`config.mk`:
```
export PLATFORM = asap7
export DESIGN_NAME = ws2812_frame_sender
export DESIGN_NICKNAME = d
export VERILOG_FILES = /design/src/rtl/led_racer_pkg.sv /design/src/rtl/ws2812_bit_encoder.sv /design/src/rtl/ws2812_frame_sender.sv
export SDC_FILE = /design/constraint.sdc
export NUM_CORES = 1
export LEC_CHECK = 0
export BUFFER_PORTS_ARGS = -buffer_cell BUFx2_ASAP7_75t_R
export CAP_MARGIN = 20
export CELL_PAD_IN_SITES_DETAIL_PLACEMENT = 1
export CELL_PAD_IN_SITES_GLOBAL_PLACEMENT = 1
export CORE_MARGIN = 1
export CORE_UTILIZATION = 40
export CORNER = TC
export DETAILED_ROUTE_END_ITERATION = 8
export PLACE_DENSITY_LB_ADDON = 0.1
export SLEW_MARGIN = 20
export SYNTH_ARGS = -nofsm -noshare
export SYNTH_HDL_FRONTEND = slang
export SYNTH_HIERARCHICAL = 1
export SYNTH_MINIMUM_KEEP_SIZE = 0
export SYNTH_SLANG_ARGS = --single-unit
```
`constraint.sdc`:
```
# times in ps, capacitances in fF
create_clock -name clk -period 350 [get_ports clk]
set_input_delay 52.5 -clock clk [delete_from_list [all_inputs] [get_ports clk]]
set_output_delay 52.5 -clock clk [all_outputs]
set_load 2 [all_outputs]
```
`src/rtl/led_racer_pkg.sv`:
```
// Shared types and 50 MHz default timing for the LED-strip frame path.
// Optional build macro WS2812_DIM_EN selects the dimmed-channel helper at word capture.
package led_racer_pkg;

    typedef enum logic [1:0] {
        IDLE  = 2'd0,
        LOAD  = 2'd1,
        SEND  = 2'd2,
        LATCH = 2'd3
    } state_t;

    localparam int DEF_MAX_POS  = 16;
    localparam int DEF_T0H_CYC  = 20;
    localparam int DEF_T1H_CYC  = 40;
    localparam int DEF_TBIT_CYC = 63;
    localparam int DEF_TRES_CYC = 2500;

    typedef logic [23:0] grb_word_t;

    function automatic logic [7:0] dim_channel(input logic [7:0] value);
        return value >> 2;
    endfunction

endpackage

```
`src/rtl/ws2812_bit_encoder.sv`:
```
// One WS2812 bit cell: high for T0H/T1H cycles, low for the rest of TBIT_CYC.
// A start in the cell_done cycle chains the next cell with no gap.
module ws2812_bit_encoder #(
    parameter int T0H_CYC  = 20,
    parameter int T1H_CYC  = 40,
    parameter int TBIT_CYC = 63
) (
    input  logic clk,
    input  logic rst_n,
    input  logic i_start,
    input  logic i_bit,
    output logic o_data,
    output logic o_cell_done
);

    localparam int CW = (TBIT_CYC > 2) ? $clog2(TBIT_CYC) : 1;
    localparam logic [CW-1:0] C_T0H  = CW'(T0H_CYC);
    localparam logic [CW-1:0] C_T1H  = CW'(T1H_CYC);
    localparam logic [CW-1:0] C_LAST = CW'(TBIT_CYC - 1);

    logic [CW-1:0] r_cnt;
    logic          r_bit;
    logic          r_active;

    always_ff @(posedge clk or negedge rst_n) begin
        if (!rst_n) begin
            r_cnt    <= '0;
            r_bit    <= 1'b0;
            r_active <= 1'b0;
        end else if (i_start) begin
            r_cnt    <= '0;
            r_bit    <= i_bit;
            r_active <= 1'b1;
        end else if (r_active) begin
            if (r_cnt == C_LAST) begin
                r_active <= 1'b0;
            end else begin
                r_cnt <= r_cnt + 1'b1;
            end
        end
    end

    // Output is decoded from registers only, so reset forces the line low immediately.
    assign o_data      = r_active && (r_cnt < (r_bit ? C_T1H : C_T0H));
    assign o_cell_done = r_active && (r_cnt == C_LAST);

endmodule

```
`src/rtl/ws2812_frame_sender.sv`:
```
// Frame walker: fetches GRB per LED, streams 24-bit words back-to-back, then latches.
// Build macro WS2812_DIM_EN: each channel is captured as value>>2.
module ws2812_frame_sender
    import led_racer_pkg::*;
#(
    parameter int MAX_POS  = DEF_MAX_POS,
    parameter int T0H_CYC  = DEF_T0H_CYC,
    parameter int T1H_CYC  = DEF_T1H_CYC,
    parameter int TBIT_CYC = DEF_TBIT_CYC,
    parameter int TRES_CYC = DEF_TRES_CYC,
    localparam int LED_W   = (MAX_POS > 1) ? $clog2(MAX_POS) : 1
) (
    input  logic             clk,
    input  logic             rst_n,
    input  logic             update_frame,
    input  logic [7:0]       led_green_intensity,
    input  logic [7:0]       led_red_intensity,
    input  logic [7:0]       led_blue_intensity,
    output logic [LED_W-1:0] current_led,
    output logic             busy,
    output logic             data_out
);

    localparam int CNT_W = $clog2(((TBIT_CYC > TRES_CYC) ? TBIT_CYC : TRES_CYC) + 1);
    localparam logic [LED_W-1:0] C_LED_LAST  = LED_W'(MAX_POS - 1);
    localparam logic [CNT_W-1:0] C_TRES_LAST = CNT_W'(TRES_CYC - 1);

    state_t           r_state, w_state_next;
    logic [CNT_W-1:0] r_cnt, w_cnt_next;
    logic [LED_W-1:0] r_led, w_led_next;
    logic [4:0]       r_bit_idx, w_bit_idx_next;
    grb_word_t        r_shift, w_shift_next, w_capture;
    logic             r_pending, w_pending_next;
    logic             r_last_word, w_last_word_next;
    logic             w_start, w_start_bit, w_cell_done, w_enc_data;

`ifdef WS2812_DIM_EN
    assign w_capture = {dim_channel(led_green_intensity),
                        dim_channel(led_red_intensity),
                        dim_channel(led_blue_intensity)};
`else
    assign w_capture = {led_green_intensity, led_red_intensity, led_blue_intensity};
`endif

    always_ff @(posedge clk or negedge rst_n) begin
        if (!rst_n) begin
            r_state     <= LATCH;
            r_cnt       <= '0;
            r_led       <= '0;
            r_bit_idx   <= '0;
            r_shift     <= '0;
            r_pending   <= 1'b0;
            r_last_word <= 1'b0;
        end else begin
            r_state     <= w_state_next;
            r_cnt       <= w_cnt_next;
            r_led       <= w_led_next;
            r_bit_idx   <= w_bit_idx_next;
            r_shift     <= w_shift_next;
            r_pending   <= w_pending_next;
            r_last_word <= w_last_word_next;
        end
    end

    always_comb begin
        w_state_next     = r_state;
        w_cnt_next       = r_cnt;
        w_led_next       = r_led;
        w_bit_idx_next   = r_bit_idx;
        w_shift_next     = r_shift;
        w_last_word_next = r_last_word;
        w_pending_next   = r_pending | (update_frame && (r_state != IDLE));
        w_start          = 1'b0;
        w_start_bit      = 1'b0;
        case (r_state)
            IDLE: begin
                if (update_frame || r_pending) begin
                    w_state_next   = LOAD;
                    w_led_next     = '0;
                    w_pending_next = 1'b0;
                end
            end
            LOAD: begin
                w_shift_next     = w_capture;
                w_bit_idx_next   = 5'd23;
                w_last_word_next = (r_led == C_LED_LAST);
                w_start          = 1'b1;
                w_start_bit      = w_capture[23];
                w_state_next     = SEND;
            end
            SEND: begin
                if (w_cell_done) begin
                    if (r_bit_idx != 5'd0) begin
                        w_shift_next   = {r_shift[22:0], 1'b0};
                        w_bit_idx_next = r_bit_idx - 5'd1;
                        w_start        = 1'b1;
                        w_start_bit    = r_shift[22];
                        // Advance the index a full cell early so upstream lookup settles.
                        if (r_bit_idx == 5'd1 && !r_last_word) begin
                            w_led_next = r_led + 1'b1;
                        end
                    end else if (!r_last_word) begin
                        w_shift_next     = w_capture;
                        w_bit_idx_next   = 5'd23;
                        w_last_word_next = (r_led == C_LED_LAST);
                        w_start          = 1'b1;
                        w_start_bit      = w_capture[23];
                    end else begin
                        w_state_next = LATCH;
                        w_cnt_next   = '0;
                        w_led_next   = '0;
                    end
                end
            end
            LATCH: begin
                if (r_cnt == C_TRES_LAST) begin
                    w_state_next = IDLE;
                    w_cnt_next   = '0;
                end else begin
                    w_cnt_next = r_cnt + 1'b1;
                end
            end
            default: w_state_next = LATCH;
        endcase
    end

    ws2812_bit_encoder #(
        .T0H_CYC  (T0H_CYC),
        .T1H_CYC  (T1H_CYC),
        .TBIT_CYC (TBIT_CYC)
    ) u_bit_encoder (
        .clk         (clk),
        .rst_n       (rst_n),
        .i_start     (w_start),
        .i_bit       (w_start_bit),
        .o_data      (w_enc_data),
        .o_cell_done (w_cell_done)
    );

    assign current_led = r_led;
    assign busy        = (r_state != IDLE);
    assign data_out    = w_enc_data;

endmodule

```
### Word-level counts from Yosys, hierarchy flattened

Cells that the tools add are included.

* add/sub/neg operators: 4
* multiply operators: 0
* divide/modulo/power cells: 0
* magnitude comparators: 1
* eq/ne operators: 16
* shifts and indexed selects: 0
* multiplexer cells: 46
* bitwise gates (word level): 1
* reductions and logical operators: 19

Operators with widths (count)
* 23-bit 2-to-1 mux: 3
* 12-bit 2-to-1 mux: 4
* 23-bit one-hot mux with 2 select lines: 1
* 6-bit 2-to-1 mux: 4
* 12-bit one-hot mux with 2 select lines: 1
* 4-bit 2-to-1 mux: 5
* 5-bit 2-to-1 mux: 3
* 1-bit 2-to-1 mux: 14
* 12-bit by 1-bit adder with 12-bit output, second input constant: 1
* 12-bit == test, second input constant: 1
* 2-bit 2-to-1 mux: 5
* 5-bit one-hot mux with 2 select lines: 1
* 5-bit AND reduction: 2
* 2-bit nonzero test: 5
* 3-bit != test, second input constant: 3
* 2-bit != test, second input constant: 4
* 2-bit one-hot mux with 4 select lines: 1
* 4-bit one-hot mux with 2 select lines: 1
* 6-bit by 1-bit adder with 6-bit output, second input constant: 1
* 6-bit == test, second input constant: 1
* 6-bit < comparator: 1
* 1-bit one-hot mux with 2 select lines: 3
* 3-bit AND reduction: 2
* 5-bit by 1-bit == test with 1-bit output, second input constant: 1
* 14 further kinds: 19

* register bits: 56
* latch bits: 0
* RAM bits: 0
* ROM bits: 0
* output and inout port bits: 6
* memories kept: 0

### Depth between registers and ports, before layout

Gate-level depths: netlist of run 1.

* depth in word-level cells: 6
* gate-level depth with buffers: 10
* mapped depth without buffers: 9

### Hierarchy

The synthesis of run 1 kept the hierarchy.

By module, submodules not included
* ws2812_frame_sender: instances 1, cells an instance 257, area each 38.724 um^2
* ws2812_bit_encoder: instances 1, cells an instance 39, area each 5.890 um^2

### Worst setup path before layout of run 1

OpenSTA, ideal clock, no wires.

* kind: reg2reg
* from: register u_bit_encoder.r_cnt[3]
* to: register u_bit_encoder.r_cnt[0]
* arrival time: 345.1 ps
* slack: -3.6 ps
* stages on the path, launching flop included: 11
* path buffers: 1
* period minus slack after synthesis: 353.6 ps
* path through: DFFASRHQNx1 > OR4x1 > OR3x1 > NOR2x1 > AND3x1 > AOI21x1 > INVx3 > BUFx6f > INVx1 > AND3x1 > AO21x1

* word-level cells in the longest chain between the ends: 6
* elaborated cells on any way between the ends: 8

Ends and longest elaborated chain
* from (decl): RTL line ws2812_bit_encoder.sv:21 `logic [CW-1:0] r_cnt;`
* from (signal assigned): RTL line ws2812_bit_encoder.sv:38 `r_cnt <= r_cnt + 1'b1;`
* 6-bit == test *: RTL line ws2812_bit_encoder.sv:45 `assign o_cell_done = r_active && (r_cnt == C_LAST);`
* 1-bit logical AND *: RTL line ws2812_bit_encoder.sv:45
* via w_cell_done: RTL line ws2812_frame_sender.sv:35 `logic w_start, w_start_bit, w_cell_done, w_enc_data;`
* 1-bit 2-to-1 mux *: RTL line ws2812_frame_sender.sv:92 `if (w_cell_done) begin`
* 1-bit one-hot mux with 2 select lines *: RTL line ws2812_frame_sender.sv:75 `case (r_state)`
* via w_start: RTL line ws2812_frame_sender.sv:35
* 2-bit by 1-bit != test with 1-bit output (no source line) or 2-bit nonzero test (tied branches)
* 2-bit AND reduction (no source line)

The timed path passes the listed nets; every way through them passes the cells marked *.
A chain may end at the register's enable or synchronous reset.

==> qor.yml, run 1 <==
cts:
  clockBufferDepth: 2
  clock_latency_ps: 61
  clock-sinks: 56
  cts_tree: "built"
  numCtsBuffers: 5
  htreeDepth: 2
  clkSlewWorstSetupHoldPaths_ps: 50
  root_buffer: "BUFx2"
power_and_ir_drop:
  ir_drop_mv: 2.141
  powerDensity_nw_per_um2: 4549
  leakage_uw: 0.04393
hold_path:
  hp-start: "update_frame"
  worst_hold_path_type: "primary input to register"
  whs_path_depth: 2
floorplan:
  fp.dieH_um: 12.56
  rows: 38
  io-pin-count: 33
  fp.coreArea_sq_um: 108.0
  initial_utilization: 0.4130
  die-area_sq_um: 157.8
  chipWidth_um: 12.56
timing:
  slew_violations: 0
  layout_setup_ws_ps: 2.700
  finClkSkew_ps: 6.776
  setup_violations: 0
  maxSlewHeadroom: 0.6460
  max_freq_ghz: 2.879
  fin_crit_ps: 347.3
  rsz0062_at_grt: "yes"
  hold_viol: 0
  holdWs_ps: 7.282
  post-route-period-util: 0.9923
  worstMarginPinSlew_ps: 113.3
synthesis:
  synth_comb_area_leader: "compound AO/OA/AOI/OAI gates"
  synth_xor_area_frac: 0.01438
  syn_area_sq_um: 44.62
  synthSimpleGateAreaFrac: 0.1984
  yosysTopAreaCell: "DFFASRHQNx1"
  yosysMostFrequentCell: "DFFASRHQNx1"
  synthTopCellsByCount: "DFFASRHQNx1, NAND2x1, OA211x2"
  synth_compound_area_frac: 0.2562
  synth_warnings: 33
  async_flop_share: 1.000
  synthFlopType: "DFFASRHQNx1"
  synth_area_per_cell_sq_um: 0.1507
  synthAdderAreaFrac: 0
  synthTopCellsByArea: "DFFASRHQNx1, OA211x2, AOI21x1"
  synthDistinctLibCells: 33
  seq_area_frac_synth: 0.4758
  syn-instance-count: 296
  ys_seq_elements: 56
  synth_top_area_frac: 0.4758
worst_setup_path:
  required_ps: 396
  worst-setup-path-type: "register to register"
  crit_path_end_kind: "register"
  r2r_cells: 9
  worstPathMaxFanout: 5
  startpoint: "u_bit_encoder/r_cnt[2]$_DFFE_PN0P_"
  reg2reg_from: "u_bit_encoder/r_cnt[2]$_DFFE_PN0P_"
  crit_arrival_ps: 394
  cp-start-kind: "register"
placed_design:
  pre_cts_ws_ps: -2.433
  dpl.hpwl_um: 627.6
  gp_congestion: 0.5453
  place_inst: 464
  place_area_sq_um: 52.33
  io_buffers: 32
finish:
  finalNetCount: 426
  instances_no_fill: 476
  drive_gt1_frac: 0.3350
  utilization: 0.4949
  fin_area_sq_um: 53.46
  antenna_cells: 0
  syn2layout_area_growth_pct: 19.84
route:
  drt_iter0_drc: 69
  wl_um: 842
  num_vias: 3117
  drtPass1Iterations: 2
  drtAntennaViolNets: 0
  viasPerCell: 6.548
  wl_per_cell_um: 1.769
  drc: 0
job:
  cap_violations: 0
global_routing:
  grt_start_max_net_pins: 51
  grt_pass1_wl_um: 1410
  overflow: 0
  grt_usage: 0.06717
  grt_pass1_vias: 3000
run_status:
  status: "finished, final reports clean"
==> critical path, cell delays in order, from the launching register on <==
cell and delay [ps]:
DFFASRHQNx1 77, OR4x1 42, OR3x1 36, NOR2x1 21, INVx1 11, OR4x1 44
BUFx3 26, AO21x2 31, OAI21x1 14, OA211x2 29
==> cell type report <==
| type | count | area [sq um] |
|---|---|---|
| multi-input cells | 200 | 21.02 |
| clock buffers | 7 | 0.6124 |
| inverters | 23 | 1.050 |
| tie cells | 56 | 2.449 |
| well taps | 76 | 2.216 |
| flip-flops and latches | 56 | 21.23 |
| repair buffers | 57 | 4.797 |
| clock inverters | 1 | 0.08748 |
| fillers | 717 | 54.57 |
==> path summary, 6_finish.rpt <==
path,endpoint,slack [ps]
hold reg to reg,r_shift[16]$_DFFE_PN0P_,54
hold / removal,r_pending$_DFF_PN0_,7
setup reg to reg,r_cnt[7]$_DFFE_PN0P_,3
max in group asynchronous,current_led[2]$_DFFE_PN0P_,244
setup / recovery,r_cnt[7]$_DFFE_PN0P_,3
min in group asynchronous,r_cnt[4]$_DFFE_PN0P_,16
==> stage by stage <==
step | total power [uW] | TNS, ps
finish | 243.2 | 0
global placement | 159.8 | 0
global route | 252.0 | -6.202
floorplan | 149.2 | 0
detailed placement | 160.1 | -4.401
CTS | 246.1 | 0
==> what timing repair did <==
action | in CTS | in global routing
setup buffers | 1 | 2
pin swaps | 2 | 0
resized for setup | 2 | 2
setup endpoints to repair | 5 | 8
hold endpoints to repair | 16 | 0
hold buffers | 1 | 0
==> layout by cell type, fill, tap and decap left out, types with 2 or more instances in the layout <==
cell type,count
OR4x1,5
BUFx6f,5
INVx1,21
BUFx2,39
AOI21x1,27
OAI21x1,13
AND3x1,15
AO32x1,2
AO21x1,14
NAND2x1,28
OR5x1,2
BUFx3,19
AND2x2,12
OA211x2,28
XOR2x2,3
OA21x2,8
AND4x1,2
AO21x2,2
AO22x1,4
DFFASRHQNx1,56
OR2x2,6
OR3x1,12
NOR2x1,6
TIEHIx1,56
==> sequential cells by signal (all words and copies together) (netlist names) <==
register / flops
current_led: 4
r_bit_idx: 5
r_cnt: 12
r_last_word: 1
r_pending: 1
r_shift: 23
r_state: 2
u_bit_encoder/r_active: 1
u_bit_encoder/r_bit: 1
u_bit_encoder/r_cnt: 6
==> logic make-up (layout without fill, tap and decap cells) <==
group | after synthesis | count (layout)
DFF | 56 | 56
buffers and inverters | 38 | 88
AOI/OAI and AO/OA | 101 | 101
and+or+nand+nor | 95 | 95
other | 2 | 56
xor gates and xnor gates | 4 | 4
==> power by group <==
part / switching, uW / internal [uW] / leakage [uW] / total, uW
registers: 3.18 / 134 / 0.00943 / 137
logic: 11.7 / 6.43 / 0.0338 / 18.1
clock network: 59.5 / 28.5 / 0.000750 / 87.9
total: 74.3 / 169 / 0.0439 / 243
==> per-layer routing <==
metal,up-vias,routed length [um],GRT usage
M1,1190,-,-
M2,1791,344,0.1499
M3,102,425,0.1365
M4,34,39,0.01750
M5,0,32,0.02443
M6,0,0,0
M7,-,0,0
No activity file was read; power rests on OpenSTA's default activity.
==> run 2: changes to the inputs <==
Settings changed: RECOVER_POWER set to 25.
==> run 2 against run 1 <==
  * Routed wire length fell by 0.12%
  * Cell count did not move
  * Sequential cell count did not move
  * Clock-buffer cell count did not move
  * Clock skew rose by 0.15 ps
  * Setup slack improved by 0.30 ps
  * Largest power group unchanged
==> qor.yml, run 2 (synthesis gave the netlist of run 1 again) <==
timing:
  worstMarginPinSlew_ps: 151.7  # +38.41 ps
  setup_violations: 0  # unchanged
  hold_viol: 0  # unchanged
  max_freq_ghz: 2.882  # about the same
  rsz0062_at_grt: "yes"
  post-route-period-util: 0.9914  # about the same
  slew_violations: 0  # unchanged
  layout_setup_ws_ps: 2.999  # +0.2990 ps
  finClkSkew_ps: 6.925  # +0.1498 ps
  maxSlewHeadroom: 0.5260  # -0.1200
  fin_crit_ps: 347.0  # -0.2990 ps
global_routing:
  grt_start_max_net_pins: 51  # unchanged
  grt_usage: 0.06717  # unchanged
  overflow: 0  # unchanged
  grt_pass1_vias: 3000  # unchanged
  grt_pass1_wl_um: 1410  # unchanged
finish:
  multi_input_area_sq_um: 21.02  # unchanged
  antenna_cells: 0  # unchanged
  final_cell_mix: "DFFASRHQNx1, TIEHIx1, BUFx2"
  utilization: 0.4942  # -0.0006750
  drive_gt1_frac: 0.3350  # unchanged
  fin_area_sq_um: 53.39  # -0.14%
  instances_no_fill: 476  # unchanged
  fillers: 719  # +0.28%
  largest_reg_flops: 23  # unchanged
  syn2layout_area_growth_pct: 19.67
  register_area_sq_um: 21.23  # unchanged
  top_regs: "r_shift: 23 flops, r_cnt: 12 flops, u_bit_encoder/r_cnt: 6 flops"
  top_register: "r_shift"
  finalNetCount: 426  # unchanged
worst_setup_path:
  cp-start-kind: "register"
  worstPathMaxFanout: 5  # unchanged
  crit_path_end_kind: "register"
  required_ps: 396  # about the same
  worst-setup-path-type: "register to register"
  crit_arrival_ps: 393  # about the same
floorplan:
  io-pin-count: 33  # unchanged
  fp.dieH_um: 12.56  # unchanged
  chipWidth_um: 12.56  # unchanged
  die-area_sq_um: 157.8  # unchanged
  fp.coreArea_sq_um: 108.0  # unchanged
  rows: 38  # unchanged
  initial_utilization: 0.4130  # unchanged
cts:
  cts_tree: "built"
  htreeDepth: 2  # unchanged
  clkSlewWorstSetupHoldPaths_ps: 50  # about the same
  clock_latency_ps: 61  # about the same
  clock-sinks: 56  # unchanged
  numCtsBuffers: 5  # unchanged
  clockBufferDepth: 2  # unchanged
  root_buffer: "BUFx2"
route:
  num_vias: 3127  # +0.32%
  viasPerCell: 6.569  # +0.32%
  drtAntennaViolNets: 0  # unchanged
  drc: 0  # unchanged
  wl_um: 841  # -0.12%
  drt_iter0_drc: 62  # -10%
  wl_per_cell_um: 1.767  # -0.12%
  drtPass1Iterations: 2  # unchanged
power_and_ir_drop:
  ir_drop_mv: 2.134  # -0.33%
  powerDensity_nw_per_um2: 4546  # about the same
  leakage_uw: 0.04380  # -0.31%
run_status:
  status: "finished, final reports clean"
placed_design:
  gp_congestion: 0.5453  # unchanged
  place_inst: 464  # unchanged
  place_area_sq_um: 52.33  # unchanged
  dpl.hpwl_um: 627.6  # unchanged
  pre_cts_ws_ps: -2.433  # unchanged
  io_buffers: 32  # unchanged
job:
  cap_violations: 0  # unchanged
hold_path:
  worst_hold_path_type: "primary input to register"
[run 2: cell types whose count changed in the layout (fill, tap and decap cells not counted)]
| cell | change |
|---|---|
| BUFx2 | +1 |
| BUFx6f | -1 |
[run 2: metal layers]
metal,vias to the layer above,routed length (um),share of wire,GRT usage
M3,108,428,0.51,0.1365
M4,34,41,0.049,0.01750
M7,-,0,0,0
M5,0,32,0.038,0.02443
M6,0,0,0,0
M1,1190,-,-,-
M2,1795,339,0.40,0.1499
[run 2: layout make-up]
cell class | count | area share
flip-flops and latches | 56 | 0.3976
multi-input cells | 200 | 0.3938
repair buffers | 57 | 0.08848
tie cells | 56 | 0.04588
well taps | 76 | 0.04151
inverters | 23 | 0.01966
clock buffers | 7 | 0.01147
clock inverters | 1 | 0.001638
[run 2: path summary, 6_finish.rpt]
kind	endpoint	cells past startpoint	slack [ps]	start
worst max-delay path	r_cnt[7]$_DFFE_PN0P_	9	3	u_bit_encoder/r_cnt[2]$_DFFE_PN0P_
worst min-delay path	r_pending$_DFF_PN0_	2	7	update_frame
worst max register to register	r_cnt[7]$_DFFE_PN0P_	9	3	u_bit_encoder/r_cnt[2]$_DFFE_PN0P_
worst min register to register	r_shift[16]$_DFFE_PN0P_	1	54	r_shift[16]$_DFFE_PN0P_
max in group asynchronous	current_led[2]$_DFFE_PN0P_	3	206	rst_n
min in group asynchronous	r_cnt[4]$_DFFE_PN0P_	2	15	rst_n
[run 2: where the power goes]
group | leakage [uW] | internal [uW] | switching [uW]
clock network | 0.000750 | 28.4 | 59.3
registers | 0.00943 | 134 | 3.18
logic | 0.0336 | 6.17 | 11.6
[run 2: repair_timing]
item / CTS / global route
endpoints found under the hold margin: 16 / 0
resized for setup: 2 / 2
pin swaps: 2 / 0
setup buffers: 1 / 2
hold buffers: 1 / 0
endpoints found under the setup margin: 5 / 8
[run 2: per-stage QoR]
stage | hold WS, ps | setup TNS, ps | total power [uW]
after floorplan | 25.83 | 0 | 149.2
after global placement | 56.45 | 0 | 159.8
after detailed placement | 57.18 | -4.401 | 160.1
after CTS | 3.304 | 0 | 246.1
after global routing | 0.5962 | -6.202 | 251.7
final | 7.223 | 0 | 242.7
[run 2: critical path, cell delays in order, from the launching register on]
cell and delay, ps:
DFFASRHQNx1 77, OR4x1 42, OR3x1 36, NOR2x1 21
INVx1 11, OR4x1 44, BUFx3 27, AO21x2 31
OAI21x1 14, OA211x2 29
==> run 3: changes to the inputs <==
Settings changed: PLACE_DENSITY set to 0.76, PLACE_DENSITY_LB_ADDON 0.1 to unset.
==> run 3 against run 2 <==
  * Via count shrank 2.1%
  * Critical path depth unchanged
  * Utilization about the same
  * Total power up 5.4%
  * Sequential cell count did not move
  * Sequential power is essentially flat
==> qor.yml, run 3 (synthesis gave the netlist of run 1 again) <==
run_status:
  status: "finished, final reports clean"
power_and_ir_drop:
  leakage_uw: 0.04385  # +0.12%
  p_total_uw: 255.8  # +5.4%
  powerDensity_nw_per_um2: 4787  # +5.3%
  ir_drop_mv: 1.912  # -10%
worst_setup_path:
  cpLargestDelayFamily: "simple AND/OR/NAND/NOR gates"
  cp-start-kind: "register"
  crit_arrival_ps: 384  # -9 ps
  slowest_delay_ps: 71  # -7 ps
  required_ps: 396  # about the same
  path_common_cell: "OR4x1"
  worstPathMaxFanout: 6  # +1
  cp_slowest_cell: "DFFASRHQNx1"
  crit_chain: "OR4x1 -> OR3x1 -> NOR2x1 -> INVx1 -> OR4x1 -> BUFx3 -> AO21x2 -> OAI21x1 -> OA211x2"
  crit_buf_inv: 2  # unchanged
  worst-setup-path-type: "register to register"
  crit_path_end_kind: "register"
finish:
  top_register: "r_shift"
  fillers: 734  # +2.1%
  syn2layout_area_growth_pct: 19.77  # about the same
  finalNetCount: 424  # -0.47%
  drive_gt1_frac: 0.3266  # -0.008367
  final_cell_mix: "DFFASRHQNx1, TIEHIx1, BUFx2"
  top_regs: "r_shift: 23 flops, r_cnt: 12 flops, u_bit_encoder/r_cnt: 6 flops"
  antenna_cells: 0  # unchanged
  largest_reg_flops: 23  # unchanged
floorplan:
  chipWidth_um: 12.56  # unchanged
  fp.dieH_um: 12.56  # unchanged
  die-area_sq_um: 157.8  # unchanged
  initial_utilization: 0.4130  # unchanged
  rows: 38  # unchanged
  fp.coreArea_sq_um: 108.0  # unchanged
  io-pin-count: 33  # unchanged
placed_design:
  dpl.hpwl_um: 623.8  # -0.61%
  gp_congestion: 0.5438  # -0.28%
  io_buffers: 32  # unchanged
timing:
  post-route-period-util: 0.9643  # -0.02710
  tns_ps: 0  # unchanged
  finClkSkew_ps: 7.711  # +0.7850 ps
  rsz0062_at_grt: "yes"
  worstMarginPinSlew_ps: 158.4  # +6.695 ps
  hold_viol: 0  # unchanged
  slew_violations: 0  # unchanged
  fin_crit_ps: 337.5  # -9.486 ps
  setup_violations: 0  # unchanged
  max_freq_ghz: 2.963  # +2.8%
  maxSlewHeadroom: 0.5051  # -0.02092
hold_path:
  worst_hold_path_type: "primary input to async pin"
route:
  drtPass1Iterations: 4  # +2
  drc: 0  # unchanged
  drt_iter0_drc: 106  # +71%
  wl_per_cell_um: 1.749  # -1.0%
  m4_length_um: 31  # -24%
  dr_wl_m3_um: 440  # +2.8%
  wl_m2_um: 328  # -3.2%
  num_vias: 3061  # -2.1%
  wl_um: 829  # -1.4%
  viasPerCell: 6.458  # -1.7%
  drtAntennaViolNets: 0  # unchanged
global_routing:
  grt_usage: 0.06687  # -0.0003050
  overflow: 0  # unchanged
  grt_start_max_net_pins: 34  # -33%
  grt_pass1_vias: 3086  # +2.9%
  grt_pass1_wl_um: 1417  # +0.50%
cts:
  clock_latency_ps: 63  # +2 ps
  clkSlewWorstSetupHoldPaths_ps: 54  # +5 ps
  clockBufferDepth: 2  # unchanged
  cts_tree: "built"
  clock-sinks: 56  # unchanged
  numCtsBuffers: 5  # unchanged
  root_buffer: "BUFx2"
  htreeDepth: 2  # unchanged
job:
  cap_violations: 0  # unchanged
run 3: worst reg2reg max path: stages, from the launching register on:
cell	delay, ps
DFFASRHQNx1	71
OR4x1	39
OR3x1	36
NOR2x1	20
INVx1	12
OR4x1	44
BUFx3	27
AO21x2	34
OAI21x1	14
OA211x2	29
run 3: report_power, final:
group | switching (uW) | internal, uW | leakage (uW)
logic | 11.7 | 6.44 | 0.0334
registers | 3.11 | 134 | 0.00943
clock network | 62.2 | 38.4 | 0.00104
total | 77.0 | 179 | 0.0439
run 3: worst paths after layout:
check | from | endpoint | slack (ps) | cells after the start
hold / removal | rst_n | r_shift[15]$_DFFE_PN0P_ | 6 | 1
setup reg to reg | u_bit_encoder/r_cnt[4]$_DFFE_PN0P_ | r_cnt[7]$_DFFE_PN0P_ | 12 | 9
min in group clk | led_blue_intensity[0] | r_shift[0]$_DFFE_PN0P_ | 14 | 3
hold reg to reg | r_shift[19]$_DFFE_PN0P_ | r_shift[19]$_DFFE_PN0P_ | 54 | 1
max in group asynchronous | rst_n | u_bit_encoder/r_bit$_DFFE_PN0P_ | 242 | 2
setup / recovery | u_bit_encoder/r_cnt[4]$_DFFE_PN0P_ | r_cnt[7]$_DFFE_PN0P_ | 12 | 9
run 3: layout make-up:
cell class,count,area [sq um],share of cell area
well taps,76,2.216,0.04147
clock buffers,7,0.7436,0.01392
repair buffers,55,4.680,0.08759
clock inverters,1,0.1166,0.002183
flip-flops and latches,56,21.23,0.3973
inverters,23,1.050,0.01965
multi-input cells,200,20.95,0.3921
tie cells,56,2.449,0.04584
run 3: what timing repair did:
| item | CTS | global route |
|---|---|---|
| setup endpoints to repair | 3 | 3 |
| setup buffers | 1 | 1 |
| hold buffers | 0 | 1 |
| pin swaps | 0 | 3 |
| resized for setup | 0 | 2 |
| hold endpoints to repair | 0 | 1 |
run 3: stage by stage:
step,hold slack [ps],instance area [sq um],std cells,utilization,worst slack [ps]
after CTS,2.740,53.25,472,0.4928,0.5383
after floorplan,25.83,47.01,350,-,1.053
after global routing,6.251,53.44,474,0.4946,-0.1983
after global placement,56.44,52.30,463,0.4841,5.471
final,5.525,53.44,474,0.4946,12.49
after detailed placement,57.08,52.30,463,0.4841,-3.466
run 3: routing by layer:
metal	GRT usage	share of wire	vias to the layer above
M7	0	0	-
M6	0	0	0
M5	0.02112	0.035	0
M4	0.01553	0.037	31
M3	0.1439	0.53	92
M2	0.1444	0.40	1752
M1	-	-	1186
